File: src/rtl/uart_pkg.sv
// rtl/uart_pkg.sv - shared UART state encoding, bit-timing and parity helpers
package uart_pkg;

    typedef enum logic [2:0] {
        IDLE   = 3'd0,
        START  = 3'd1,
        DATA   = 3'd2,
        PARITY = 3'd3,
        STOP1  = 3'd4,
        STOP2  = 3'd5
    } uart_state_t;

    // One bit period is calc_cycle()+1 clocks, so both ends count 0..CYCLE.
    function automatic int calc_cycle(input int clk_fre, input int baud_rate);
        return (clk_fre * 1000000) / baud_rate;
    endfunction

    function automatic int calc_half(input int cycle);
        return cycle / 2;
    endfunction

    function automatic logic odd_parity(input logic [7:0] data);
        return ~^data;
    endfunction

endpackage

File: src/rtl/uart_rx_sync.sv
// rtl/uart_rx_sync.sv - rxd synchronizer, falling-edge detect and arming flag
module uart_rx_sync (
    input  logic clk,
    input  logic rst,
    input  logic rxd,
    output logic rxs,
    output logic fall
);

    logic sync_1;
    logic sync_2;
    logic prev;
    logic armed;

    always_ff @(posedge clk) begin
        if (!rst) begin
            sync_1 <= 1'b0;
            sync_2 <= 1'b0;
            prev   <= 1'b0;
            armed  <= 1'b0;
        end else begin
            sync_1 <= rxd;
            sync_2 <= sync_1;
            prev   <= sync_2;
            // A line stuck low since reset never arms, so it can never look like a start.
            armed  <= armed | sync_2;
        end
    end

    assign rxs  = sync_2;
    assign fall = armed & prev & ~sync_2;

endmodule

File: src/rtl/uart_rx_frame.sv
// rtl/uart_rx_frame.sv - UART frame receiver with optional odd parity and 1/2 stop bits
module uart_rx_frame
    import uart_pkg::*;
#(
    parameter int CLK_FRE   = 50,
    parameter int BAUD_RATE = 9600
) (
    input  logic       clk,
    input  logic       rst,
    input  logic       enable_ctrl,
    input  logic       odd_ctrl,
    input  logic       stop_ctrl,
    input  logic       rxd,
    output logic [7:0] rx_data,
    output logic       rx_valid,
    output logic       parity_err,
    output logic       frame_err,
    output logic       busy
);

    localparam int CYCLE = calc_cycle(CLK_FRE, BAUD_RATE);
    localparam int HALF  = calc_half(CYCLE);
    localparam int TW    = $clog2(CYCLE + 1);
    localparam logic [TW-1:0] CYCLE_T = TW'(CYCLE);
    localparam logic [TW-1:0] HALF_T  = TW'(HALF);

    uart_state_t   state;
    uart_state_t   next_state;
    logic [TW-1:0] timer;
    logic [2:0]    idx;
    logic [7:0]    shift;
    logic          odd_q;
    logic          stop2_q;
    logic          perr_q;
    logic          ferr_q;
    logic          rxs;
    logic          fall;
    logic          sample;
    logic          stop_low;
    logic          complete;

    uart_rx_sync u_sync (
        .clk  (clk),
        .rst  (rst),
        .rxd  (rxd),
        .rxs  (rxs),
        .fall (fall)
    );

    assign sample   = (timer == HALF_T);
    assign stop_low = sample && !rxs && (state == STOP1 || state == STOP2);
    assign busy     = (state != IDLE);

    always_comb begin
        next_state = state;
        complete   = 1'b0;
        case (state)
            IDLE:   if (fall && !enable_ctrl) next_state = START;
            START:  if (sample) next_state = rxs ? IDLE : DATA;
            DATA:   if (sample && idx == 3'd7) next_state = odd_q ? PARITY : STOP1;
            PARITY: if (sample) next_state = STOP1;
            STOP1: begin
                // With one stop bit, leave at mid-bit so drift toward the next start is absorbed.
                if (sample) begin
                    if (stop2_q) begin
                        next_state = STOP2;
                    end else begin
                        next_state = IDLE;
                        complete   = 1'b1;
                    end
                end
            end
            STOP2: begin
                if (sample) begin
                    next_state = IDLE;
                    complete   = 1'b1;
                end
            end
            default: next_state = IDLE;
        endcase
    end

    always_ff @(posedge clk) begin
        if (!rst) begin
            state      <= IDLE;
            timer      <= '0;
            idx        <= 3'd0;
            shift      <= 8'd0;
            odd_q      <= 1'b0;
            stop2_q    <= 1'b0;
            perr_q     <= 1'b0;
            ferr_q     <= 1'b0;
            rx_data    <= 8'd0;
            rx_valid   <= 1'b0;
            parity_err <= 1'b0;
            frame_err  <= 1'b0;
        end else begin
            state    <= next_state;
            rx_valid <= complete;

            if (state == IDLE || timer == CYCLE_T) timer <= '0;
            else                                   timer <= timer + 1'b1;

            if (state == IDLE && next_state == START) begin
                odd_q   <= odd_ctrl;
                stop2_q <= stop_ctrl;
                idx     <= 3'd0;
                perr_q  <= 1'b0;
                ferr_q  <= 1'b0;
            end

            if (state == DATA && sample) begin
                shift <= {rxs, shift[7:1]};
                idx   <= idx + 3'd1;
            end

            if (state == PARITY && sample) perr_q <= rxs ^ odd_parity(shift);
            if (stop_low)                  ferr_q <= 1'b1;

            if (complete) begin
                rx_data    <= shift;
                parity_err <= perr_q;
                frame_err  <= ferr_q | stop_low;
            end
        end
    end

endmodule

File: config.mk
export PLATFORM = asap7
export DESIGN_NAME = uart_rx_frame
export DESIGN_NICKNAME = d
export VERILOG_FILES = /design/src/rtl/uart_pkg.sv /design/src/rtl/uart_rx_sync.sv /design/src/rtl/uart_rx_frame.sv
export SDC_FILE = /design/constraint.sdc
export NUM_CORES = 1
export LEC_CHECK = 0
export BUFFER_PORTS_ARGS = -buffer_cell BUFx2_ASAP7_75t_R
export CAP_MARGIN = 20
export CORE_MARGIN = 1
export CORE_UTILIZATION = 45
export CORNER = TC
export DETAILED_ROUTE_END_ITERATION = 8
export GPL_TIMING_DRIVEN = 1
export HOLD_SLACK_MARGIN = 10.0
export SYNTH_ARGS = -nofsm -noshare
export SYNTH_HDL_FRONTEND = slang
export SYNTH_SLANG_ARGS = --single-unit
File: constraint.sdc
# times in ps, capacitances in fF
create_clock -name clk -period 805 [get_ports clk]
set_clock_uncertainty 15 [all_clocks]
set_input_delay 40.25 -clock clk [delete_from_list [all_inputs] [get_ports clk]]
set_output_delay 40.25 -clock clk [all_outputs]
set_load 5 [all_outputs]
==> out/metrics.csv, run 1 <==
stage;metric;value;unit
status;status;finished clean;
yosys;Distinct cells, synth;27;
placement;dpl hpwl;327;µm
yosys;post-synth top area share;42.5;%
yosys;compound-gate portion of the synthesized area;13.2;%
clocking;H-tree depth;2;
floorplanning;Initial Util;46.9;%
timing;Final setup violation count;0;
layout;Final Net Count;267;
yosys;largest family of logic cells by synthesized area;simple AND/OR/NAND/NOR gates;
floorplanning;Row Count;30;
clocking;Root Buffer;BUFx2;
critical_path;Slowest-stage cell, CP;OR3x1;
grt;gr usage total;5.68;%
placement;area post-placement;33.6;µm²
grt;first-pass GRT wire length;802;µm
yosys;Synth area leaders;DFFHQNx1 (42%), NAND2x1 (8.9%), OA211x2 (7.0%);
yosys;area leader, netlist;DFFHQNx1;
critical_path;crit end category;flop;
critical_path;WP data arrival;387;ps
layout;share of layout cells above drive strength 1;34.0;%
detailed_routing;Vias/cell;6.32;
yosys;Post-Syn Area;31.6;µm²
grt;vias in the first global route;1843;
critical_path;crit-path cells;NAND2x1 > OR5x1 > OR3x1 > AO21x1 > AO33x2;
floorplanning;Die W;10.4;µm
detailed_routing;routed wire length;481;µm
floorplanning;core box area;67.4;µm²
timing;fmax;2890;MHz
yosys;post-synthesis cell count;243;
timing;Min Clock Period, post-route;346;ps
critical_path;critical path launch point type;flop;
detailed_routing;DR iter-0 viols;73;
yosys;Synth Register Bits;46;
yosys;Synth Area per Inst;0.130;µm²
floorplanning;die area;108;µm²
timing;Setup TNS;0;ps
timing;Final Max Tran Viols;0;
detailed_routing;WL/cell;1.49;µm
clocking;Max clock buf depth;2;
yosys;syn nets;249;
critical_path;Top delay family on crit path;simple AND/OR/NAND/NOR gates;
timing;Final period util;43.0;%
timing;endpoints failing hold;0;
timing;RSZ-0062 raised after global routing;no;
critical_path;Critical Path RT;846;ps
pwr;Worst VDD drop;0.000830;V
yosys;xor/xnor share of the synthesized area;7.11;%
detailed_routing;Detail Route Antenna Nets;0;
pwr;P_leak;33.2;nW
grt;GRT overflow;0;
grt;largest net degree at the start of global routing;36;
clocking;clock buffer count from CTS;5;
timing;Worst-Margin Slew;175;ps
critical_path;crit path kind;reg2reg;
placement;RD Place Congestion;0.555;
timing;final worst slack;459;ps
clocking;CTS tree;built;
detailed_routing;vias;2035;
job;Max-Cap Viols;0;
placement;Place WS;463;ps
critical_path;critical path fanouts, max;21;
floorplanning;chip height;10.4;µm
placement;number of port buffers;17;
pwr;PwrDens;3050;mW/mm²
critical_path;CP max stage delay;91;ps
timing;Worst slew margin;45.4;%
yosys;Adder-Cell Fraction of Synth Area;0;%
yosys;yosys warns;1;
layout;synthesis-to-finish area growth;10.3;%
layout;post-route cell area;34.8;µm²
yosys;sequential element share of the synthesized area;42.5;%
layout;Filler cells;357;
detailed_routing;Detailed Routing Iterations Pass 1;2;
layout;ant diodes;0;
yosys;Simple-Gate Fraction of Synth Area;29.1;%
critical_path;CP Buf/Inv Count;0;
clocking;CTS sink count;46;
detailed_routing;Post-route DRC;0;
clocking;clk slew on worst S/H paths;42;ps
clocking;Skew-Pair Late Insertion Delay;56;ps
min_path;Hold WC Path Type;in2reg;
floorplanning;IO Count;18;
-- cell usage after synthesis (all sizes together) --
| cell type | number |
|---|---|
| OA21 | 7 |
| OR5 | 5 |
| BUF | 12 |
| AND5 | 2 |
| OR3 | 7 |
| NAND3 | 2 |
| OAI22 | 1 |
| OA211 | 19 |
| NOR2 | 4 |
| XOR2 | 4 |
| AO33 | 1 |
| AO221 | 1 |
| AO21 | 1 |
| AOI21 | 2 |
| OR4 | 7 |
| INV | 37 |
| NAND2 | 32 |
| AND2 | 13 |
| XNOR2 | 10 |
| OR2 | 4 |
| AND3 | 15 |
| OAI21 | 3 |
| AND4 | 7 |
| AO32 | 1 |
| DFFHQN | 46 |
-- path summary, 6_finish.rpt --
kind              depth (start not counted)                       end  slack (ps)                startpoint
setup / recovery                          5       idx[1]$_SDFFE_PN0P_         459       timer[0]$_SDFF_PP0_
hold / removal                            4  u_sync.sync_1$_SDFF_PN0_          15                       rxd
setup reg to reg                          5       idx[1]$_SDFFE_PN0P_         459       timer[0]$_SDFF_PP0_
hold reg to reg                           1     u_sync.rxs$_SDFF_PN0_          35  u_sync.sync_1$_SDFF_PN0_
-- sequential cells by signal, indices dropped and copies added, names as in the netlist, 3 cells and up --
signal	flops
idx	3
state	3
rx_data	8
shift	8
timer	13
-- layout by cell type (no fill, tap or decap) --
cell type / instances
AND4x1: 7
OR2x2: 4
BUFx10: 1
AO32x1: 1
AND2x2: 12
NAND3x1: 2
INVx1: 37
AND5x1: 2
OR4x1: 7
AO33x2: 1
NOR2x1: 4
OR5x1: 5
BUFx2: 29
AND3x1: 15
OA211x2: 19
OAI22x1: 1
OA21x2: 7
BUFx4f: 1
AOI21x1: 2
OAI21x1: 3
XOR2x2: 4
AO21x1: 1
DFFHQNx1: 46
AO221x1: 1
XNOR2x2: 10
NAND2x1: 32
OR3x1: 7
AND2x4: 1
-- where the power goes --
| part | internal, mW | leakage (nW) | switching, mW |
|---|---|---|---|
| clock | 0.0150 | 0.853 | 0.0212 |
| combinational | 0.00121 | 22.3 | 0.00129 |
| sequential | 0.0672 | 10.1 | 0.000256 |
-- logic make-up after synthesis --
logic type	Yosys count
AO/OA/AOI/OAI	36
XOR/XNOR	14
buffers and inverters	49
flip-flops	46
AND/OR/NAND/NOR	98
-- repair_timing --
action / 4_1_cts / 5_1_grt
endpoints found under the setup margin: 0 / 0
endpoints found under the hold margin: 3 / 2
setup buffers: 0 / 0
hold buffers: 4 / 2
gates resized for setup: 0 / 0
-- worst register-to-register path: cells and delay by family (launching register included) --
family / cells / stage delay, ps
AND/OR/NAND/NOR: 3 / 161
AO/OA/AOI/OAI: 2 / 86
flip-flops: 1 / 84
-- layout make-up --
class,count,area (µm²),area share [%]
Tap cell,60,1.75,5.03
Timing Repair Buffer,23,1.68,4.82
Multi-Input combinational cell,148,15.6,44.8
Inverter,37,1.62,4.65
Sequential cell,46,13.4,38.5
Clock buffer,8,0.758,2.18
-- metrics by stage --
stage / std cells / power (mW) / util (%) / hold WS, ps
after CTS: 320 / 0.107 / 51.5 / 11.6
after global placement: 308 / 0.0727 / 49.9 / 34.0
after global routing: 322 / 0.109 / 51.7 / 11.9
after floorplan: 243 / 0.0723 / - / 31.3
after detailed placement: 308 / 0.0727 / 49.9 / 34.9
final: 322 / 0.106 / 51.7 / 14.8
-- layer usage --
layer | track usage [%] | part of all wire, % | wire [µm]
M7 | 0 | 0 | 0
M2 | 14.0 | 46 | 219
M6 | 0 | 0 | 0
M3 | 9.93 | 45 | 216
M5 | 2.01 | 2.9 | 14
M4 | 2.01 | 6.2 | 30
Power figures use the tool's default switching activity.
==> run 2: changes to the inputs <==
--- a/config.mk
+++ b/config.mk
@@ -13,6 +13,7 @@
 export DETAILED_ROUTE_END_ITERATION = 8
 export GPL_TIMING_DRIVEN = 1
 export HOLD_SLACK_MARGIN = 10.0
+export PLACE_DENSITY = 0.67
 export SYNTH_ARGS = -nofsm -noshare
 export SYNTH_HDL_FRONTEND = slang
 export SYNTH_SLANG_ARGS = --single-unit
==> constraint.sdc (replaced) <==
# times in ps, capacitances in fF
create_clock -name clk -period 295 [get_ports clk]
set_clock_uncertainty 15 [all_clocks]
set_input_delay 14.75 -clock clk [delete_from_list [all_inputs] [get_ports clk]]
set_output_delay 14.75 -clock clk [all_outputs]
set_load 5 [all_outputs]
==> run 2 against run 1 <==
Against the previous run: largest cell class unchanged; combinational power rose to 3.6 times the previous value; highest routed layer unchanged; the flow now finishes with violations (setup timing); sequential share of layout area shrank 3.6 points; hold slack improved by 2.6 ps; cell area rose by 10%; critical endpoint is now rx_data[4]$_SDFFE_PN0P_; global-route usage up 0.33 points; sequential power increased to 2.7 times the previous value; first-iteration DRC count fell by 14%; clock power rose to 3.0 times the previous value; power rose to 2.8 times the previous value; setup slack got worse by 460 ps.
==> out/metrics.csv, run 2 (synthesis results as in run 1) <==
stage;metric;value;unit;change
status;status;complete, but fails checks;;
status;violated checks;setup timing;;
placement;dpl hpwl;368;µm;+12%
critical_path;CP Launch Point;timer[3]$_SDFF_PP0_;;
floorplanning;IO Count;18;;unchanged
detailed_routing;Detail Route Antenna Nets;0;;unchanged
placement;RD Place Congestion;0.583;;+5.0%
timing;Final period util;101;%;+58 points
placement;Post-Place Cells;332;;+7.8%
layout;most frequent cells in the layout;DFFHQNx1 (46), INVx1 (37), BUFx2 (35), NAND2x1 (32), BUFx3 (28);;
clocking;CTS tree;built;;
layout;Largest Register;timer;;
critical_path;Slowest-stage cell, CP;DFFHQNx1;;
pwr;PwrDens;7830;mW/mm²;+160%
clocking;H-tree depth;2;;unchanged
grt;largest net degree at the start of global routing;25;;-31%
layout;Non-Filler Instances;359;;+11%
detailed_routing;DR iter-0 viols;63;;-14%
layout;Final Net Count;304;;+14%
critical_path;Top delay family on crit path;simple AND/OR/NAND/NOR gates;;
layout;largest registers;timer: 13 flops, rx_data: 8 flops, shift: 8 flops;;
grt;first-pass GRT wire length;862;µm;+7.5%
layout;Filler cells;372;;+4.2%
critical_path;crit path kind;reg2reg;;
timing;fmax;3360;MHz;+16%
floorplanning;Initial Util;46.9;%;unchanged
timing;Min Clock Period, post-route;297;ps;-48.7 ps
clocking;clk slew on worst S/H paths;44;ps;+2 ps
min_path;Hold WC Path Type;in2reg;;
detailed_routing;routed length on M2;218;µm;-0.46%
timing;Min Hold Slack;17.5;ps;+2.64 ps
detailed_routing;Vias/cell;6.10;;-3.5%
timing;RSZ-0062 raised after global routing;yes;;
layout;area of the multi-input gates;15.8;µm²;+1.3%
critical_path;crit-path cells;BUFx3 > OR2x2 > OR4x1 > OR4x1 > BUFx6f > NAND2x1 > OA211x2;;
critical_path;CP Buf/Inv Count;2;;+2
clocking;Skew-Pair Late Insertion Delay;57;ps;about the same
detailed_routing;wire length on M4;30;µm;unchanged
critical_path;critical path fanouts, max;10;;-52%
timing;Final setup violation count;10;;+10
layout;max FFs per register;13;;unchanged
critical_path;RR Startpoint;timer[3]$_SDFF_PP0_;;
detailed_routing;routed wire length;523;µm;+8.7%
floorplanning;core box area;67.4;µm²;unchanged
floorplanning;Row Count;30;;unchanged
clocking;CTS sink count;46;;unchanged
floorplanning;die area;108;µm²;unchanged
floorplanning;chip height;10.4;µm;unchanged
detailed_routing;vias;2189;;+7.6%
pwr;Worst VDD drop;0.00182;V;+120%
critical_path;reg2reg end;rx_data[4]$_SDFFE_PN0P_;;
clocking;clock buffer count from CTS;5;;unchanged
timing;Final Max Tran Viols;0;;unchanged
layout;Core Util, Final;56.9;%;+5.3 points
pwr;P_leak;40.7;nW;+23%
timing;Worst-Margin Slew;93.1;ps;-81.6 ps
critical_path;CP most frequent cell;OR4x1;;
critical_path;WP data arrival;326;ps;-60 ps
critical_path;Critical Path RT;324;ps;-522 ps
layout;most common cell after layout, fill and taps aside;DFFHQNx1;;
job;Max-Cap Viols;0;;unchanged
layout;synthesis-to-finish area growth;21.5;%;
grt;gr usage total;6.01;%;+0.33 points
clocking;Root Buffer;BUFx2;;
layout;storage element area;13.4;µm²;unchanged
timing;endpoints failing hold;0;;unchanged
grt;vias in the first global route;2052;;+11%
critical_path;crit end category;flop;;
timing;final worst slack;-2.37;ps;-461 ps
layout;ant diodes;0;;unchanged
critical_path;critical path launch point type;flop;;
detailed_routing;wire length on M3;257;µm;+19%
detailed_routing;top sig layer;M5;;
detailed_routing;Detailed Routing Iterations Pass 1;2;;unchanged
critical_path;WP depth;7;;+2
critical_path;R2R depth;7;;+2
critical_path;end of the critical path;rx_data[4]$_SDFFE_PN0P_;;
detailed_routing;Post-route DRC;0;;unchanged
floorplanning;Die W;10.4;µm;unchanged
critical_path;R2R Setup Slk;-2;ps;-461 ps
clocking;Max clock buf depth;2;;unchanged
timing;Worst slew margin;70.9;%;+26 points
placement;number of port buffers;17;;unchanged
critical_path;CP max stage delay;65;ps;-26 ps
detailed_routing;WL/cell;1.46;µm;-2.5%
grt;GRT overflow;0;;unchanged
layout;share of layout cells above drive strength 1;43.1;%;+9.2 points
==> run 2: worst min path at each step <==
stage                     start                  endpoint  slack (ps)  depth (start not counted)
after floorplan             rxd  u_sync.sync_1$_SDFF_PN0_           6                          1
after global placement      rxd  u_sync.sync_1$_SDFF_PN0_          22                          2
after detailed placement    rxd  u_sync.sync_1$_SDFF_PN0_          23                          2
after CTS                   rst       rx_valid$_SDFF_PN0_          15                          4
after global routing        rst       rx_valid$_SDFF_PN0_          16                          4
final                       rst    frame_err$_SDFFE_PN0P_          17                          4
==> run 2: cell type report <==
cell class | count | area share, %
Clock buffer | 7 | 2.02
Clock inverter | 1 | 0.190
Inverter | 37 | 4.22
Multi-Input combinational cell | 148 | 41.2
Sequential cell | 46 | 35.0
Tap cell | 60 | 4.56
Timing Repair Buffer | 60 | 12.9
==> run 2: timing repair <==
item / in CTS / in global routing
gates resized for setup: 0 / 4
pin swaps: 0 / 5
hold endpoints to repair: 15 / 0
hold buffers: 13 / 0
endpoints found under the setup margin: 1 / 3
gates cloned: 0 / 1
setup buffers: 1 / 4
==> run 2: through the flow <==
step	TNS (ps)	worst slack (ps)	power (mW)	cell area (µm²)
2_1_floorplan	-20.5	-16.5	0.197	31.6
3_3_place_gp	0	7.68	0.199	35.8
3_5_place_dp	0	4.44	0.199	35.8
4_1_cts	-1.88	-1.88	0.302	37.7
5_1_grt	-154	-10.5	0.306	38.3
6_report	-7.91	-2.37	0.300	38.3
==> run 2: worst register-to-register path: cells and delay by family (launching register included) <==
| family | cells | stage delay (ps) |
|---|---|---|
| simple gates | 4 | 123 |
| flops | 1 | 65 |
| buf+inv | 2 | 53 |
| compound gates | 1 | 28 |
==> run 2: per-layer routing <==
metal | vias up | track usage [%]
M1 | 925 | -
M2 | 1163 | 13.4
M3 | 85 | 12.1
M4 | 16 | 1.90
M5 | 0 | 1.86
M6 | 0 | 0
M7 | - | 0
==> run 2: where the power goes <==
part | switching, mW | leakage (nW) | total [mW] | internal, mW
Clock | 0.0602 | 1.03 | 0.107 | 0.0471
Combinational | 0.00421 | 29.6 | 0.00900 | 0.00476
Sequential | 0.000533 | 10.1 | 0.184 | 0.183
Total | 0.0650 | 40.7 | 0.300 | 0.235
==> run 3: changes to the inputs <==
--- a/config.mk
+++ b/config.mk
@@ -5,6 +5,7 @@
 export SDC_FILE = /design/constraint.sdc
 export NUM_CORES = 1
 export LEC_CHECK = 0
+export ABC_AREA = 1
 export BUFFER_PORTS_ARGS = -buffer_cell BUFx2_ASAP7_75t_R
 export CAP_MARGIN = 20
 export CORE_MARGIN = 1
@@ -13,7 +14,7 @@
 export DETAILED_ROUTE_END_ITERATION = 8
 export GPL_TIMING_DRIVEN = 1
 export HOLD_SLACK_MARGIN = 10.0
-export PLACE_DENSITY = 0.67
+export PLACE_DENSITY = 0.66
 export SYNTH_ARGS = -nofsm -noshare
 export SYNTH_HDL_FRONTEND = slang
 export SYNTH_SLANG_ARGS = --single-unit
==> run 3 against run 2 <==
Against the previous run: the run now ends clean; clock power is essentially flat; combinational power grew 46%; hold slack is essentially flat; sequential share of layout area shrank 4.7 points; setup slack gained 23 ps; area after synthesis grew 23%; critical path type unchanged; sequential cell count is the same.
==> out/metrics.csv, run 3 <==
stage;metric;value;unit;change
yosys;yosys warns;1;;unchanged
placement;number of port buffers;17;;unchanged
timing;Worst slew margin;62.9;%;-8.1 points
placement;dpl hpwl;485;µm;+32%
detailed_routing;Detail Route Antenna Nets;0;;unchanged
critical_path;R2R Setup Slk;20;ps;+23 ps
critical_path;reg2reg end;state[0]$_SDFF_PN0_;;
clocking;Root Buffer;BUFx2;;
min_path;Hold Path Sink;state[0]$_SDFF_PN0_;;
placement;Post-Place Cells;394;;+19%
grt;GRT overflow;0;;unchanged
detailed_routing;Detailed Routing Iterations Pass 1;2;;unchanged
critical_path;Critical Path RT;324;ps;about the same
yosys;Synth area leaders;DFFHQNx1 (35%), AOI21x1 (9.6%), NOR2x1 (7.0%);;
critical_path;R2R depth;8;;+1
yosys;Distinct cells, synth;29;;+7.4%
floorplanning;IO Count;18;;unchanged
layout;Largest Register;timer;;
grt;gr usage total;6.45;%;+0.44 points
detailed_routing;vias;2495;;+14%
timing;Setup TNS;0;ps;+7.91 ps
floorplanning;core box area;84.8;µm²;+26%
detailed_routing;Post-route DRC;0;;unchanged
yosys;largest family of logic cells by synthesized area;simple AND/OR/NAND/NOR gates;;
floorplanning;Initial Util;45.7;%;-1.1 points
pwr;Worst VDD drop;0.00197;V;+8.1%
grt;largest net degree at the start of global routing;20;;-20%
pwr;PwrDens;6870;mW/mm²;-12%
clocking;clock buffer count from CTS;5;;unchanged
clocking;Max clock buf depth;2;;unchanged
yosys;Synth Register Bits;46;;unchanged
placement;Place WS;18.0;ps;+13.5 ps
timing;Worst-Margin Slew;119;ps;+25.8 ps
clocking;CTS sink count;46;;unchanged
timing;RSZ-0062 raised after global routing;no;;
layout;Final Net Count;359;;+18%
clocking;clk slew on worst S/H paths;43;ps;about the same
floorplanning;Die W;11.3;µm;+8.7%
yosys;Adder-Cell Fraction of Synth Area;0;%;unchanged
detailed_routing;routed wire length;609;µm;+16%
clocking;Skew-Pair Late Insertion Delay;57;ps;about the same
yosys;Synth Area per Inst;0.126;µm²;-2.8%
yosys;post-synthesis cell count;307;;+26%
floorplanning;die area;127;µm²;+18%
job;Max-Cap Viols;0;;unchanged
yosys;Simple-Gate Fraction of Synth Area;31.9;%;+2.8 points
yosys;Synth top cells by count;DFFHQNx1 (46), INVx1 (43), AOI21x1 (32);;
yosys;prevailing post-synth register cell;DFFHQNx1;;
clocking;CTS tree;built;;
layout;most frequent cells in the layout;DFFHQNx1 (46), INVx1 (43), BUFx2 (39), AOI21x1 (32), NOR2x1 (31);;
detailed_routing;routed length on M2;255;µm;+17%
floorplanning;Row Count;34;;+13%
critical_path;WP data arrival;304;ps;-22 ps
detailed_routing;wire length on M4;32;µm;+6.7%
detailed_routing;Vias/cell;5.91;;-3.0%
min_path;Hold Crit Start;enable_ctrl;;
critical_path;critical path fanouts, max;10;;unchanged
yosys;Post-Syn Area;38.8;µm²;+23%
yosys;syn nets;313;;+26%
status;status;finished clean;;
grt;vias in the first global route;2373;;+16%
layout;Filler cells;452;;+22%
detailed_routing;top sig layer;M5;;
placement;RD Place Congestion;0.504;;-14%
yosys;cell with the most instances after synthesis;DFFHQNx1;;
yosys;Async SR Flop Fraction;0;%;unchanged
layout;synthesis-to-finish area growth;14.4;%;
layout;Non-Filler Instances;422;;+18%
detailed_routing;DR iter-0 viols;26;;-59%
min_path;WHS Path Cells;7;;+3
clocking;H-tree depth;2;;unchanged
floorplanning;chip height;11.3;µm;+8.7%
timing;endpoints failing hold;0;;unchanged
timing;Final period util;93.1;%;-7.7 points
critical_path;crit path kind;reg2reg;;
grt;first-pass GRT wire length;1050;µm;+21%
detailed_routing;WL/cell;1.44;µm;-0.94%
clocking;number of gates resized after CTS;0;;unchanged
layout;most common cell after layout, fill and taps aside;DFFHQNx1;;
yosys;area leader, netlist;DFFHQNx1;;
timing;final worst slack;20.3;ps;+22.6 ps
yosys;compound-gate portion of the synthesized area;20.8;%;+7.7 points
layout;post-route cell area;44.4;µm²;+16%
min_path;Hold WC Path Type;in2reg;;
critical_path;critical path launch point type;flop;;
yosys;sequential element share of the synthesized area;34.6;%;-7.9 points
layout;largest registers;timer: 13 flops, rx_data: 8 flops, shift: 8 flops;;
critical_path;RR Startpoint;timer[7]$_SDFF_PP0_;;
timing;Final Max Tran Viols;0;;unchanged
pwr;P_leak;42.1;nW;+3.4%
timing;fmax;3640;MHz;+8.2%
detailed_routing;wire length on M3;310;µm;+21%
critical_path;crit end category;flop;;
layout;max FFs per register;13;;unchanged
yosys;xor/xnor share of the synthesized area;4.14;%;-3.0 points
timing;Min Hold Slack;17.4;ps;-0.0219 ps
layout;ant diodes;0;;unchanged
yosys;post-synth top area share;34.6;%;-7.9 points
placement;area post-placement;42.0;µm²;+17%
timing;Final setup violation count;0;;-10
timing;Min Clock Period, post-route;275;ps;-22.6 ps
layout;share of layout cells above drive strength 1;29.7;%;-13 points
==> run 3: cell count changes after synthesis, moves of 7 or more <==
| cell | change |
|---|---|
| NAND3x1 | +8 |
| NAND2x1 | -14 |
| OAI21x1 | +16 |
| AOI21x1 | +30 |
| NOR2x1 | +27 |
| OA211x2 | -19 |
| XNOR2x2 | -7 |
| AO21x1 | +12 |
==> run 3: cell families (layout without fill, tap and decap cells) <==
family / after synthesis / count (layout)
simple gates: 120 / 120
compound gates: 73 / 73
buf+inv: 58 / 105
flops: 46 / 46
xor+xnor: 10 / 10
==> run 3: how the worst max path moves through the flow <==
stage / start / to / slack (ps) / cells past startpoint
2_1_floorplan: timer[2]$_SDFF_PP0_ / idx[2]$_SDFFE_PN0P_ / 28 / 9
3_3_place_gp: timer[11]$_SDFF_PP0_ / shift[5]$_SDFFE_PN0P_ / 24 / 6
3_5_place_dp: timer[11]$_SDFF_PP0_ / shift[7]$_SDFFE_PN0P_ / 18 / 6
4_1_cts: timer[11]$_SDFF_PP0_ / shift[1]$_SDFFE_PN0P_ / 12 / 6
5_1_grt: timer[7]$_SDFF_PP0_ / state[0]$_SDFF_PN0_ / 8 / 8
6_report: timer[7]$_SDFF_PP0_ / state[0]$_SDFF_PN0_ / 20 / 8
==> run 3: final cells by class <==
type / instances / area [µm²] / share of cell area (%)
clock buffer: 7 / 0.773 / 1.74
clock inverter: 1 / 0.0729 / 0.164
multi-input combinational: 203 / 22.0 / 49.7
sequential: 46 / 13.4 / 30.2
tap: 68 / 1.98 / 4.47
timing repair buffer: 50 / 3.94 / 8.88
inverter: 47 / 2.14 / 4.83
==> run 3: stage by stage <==
step	total power [mW]	utilization, %
after global routing	0.313	52.3
final	0.305	52.3
after floorplan	0.200	-
after CTS	0.307	52.0
after global placement	0.202	49.6
after detailed placement	0.202	49.6
==> run 3: critical path, cell delays in order, from the launching register on <==
cell	delay [ps]
DFFHQNx1	81
AND2x2	34
AND3x4	30
NAND2x2	17
BUFx3	31
NOR2x2	14
NOR2x1	12
NOR2x1	12
AOI21x1	13
==> run 3: timing repair <==
item,in CTS,in global routing
hold endpoints to repair,8,0
setup buffers,0,3
hold buffers,17,0
endpoints found under the setup margin,0,1
==> run 3: power breakdown <==
group	internal (mW)	switching [mW]	leakage, nW
combinational	0.00631	0.00672	30.9
clock	0.0471	0.0607	1.03
sequential	0.183	0.000509	10.1
total	0.237	0.0679	42.1
==> run 3: per-layer routing <==
metal  up-vias  track usage, %
M7           -               0
M4          16            1.91
M6           0               0
M5           0            1.41
M2        1315            14.3
M3          76            13.6
M1        1088               -
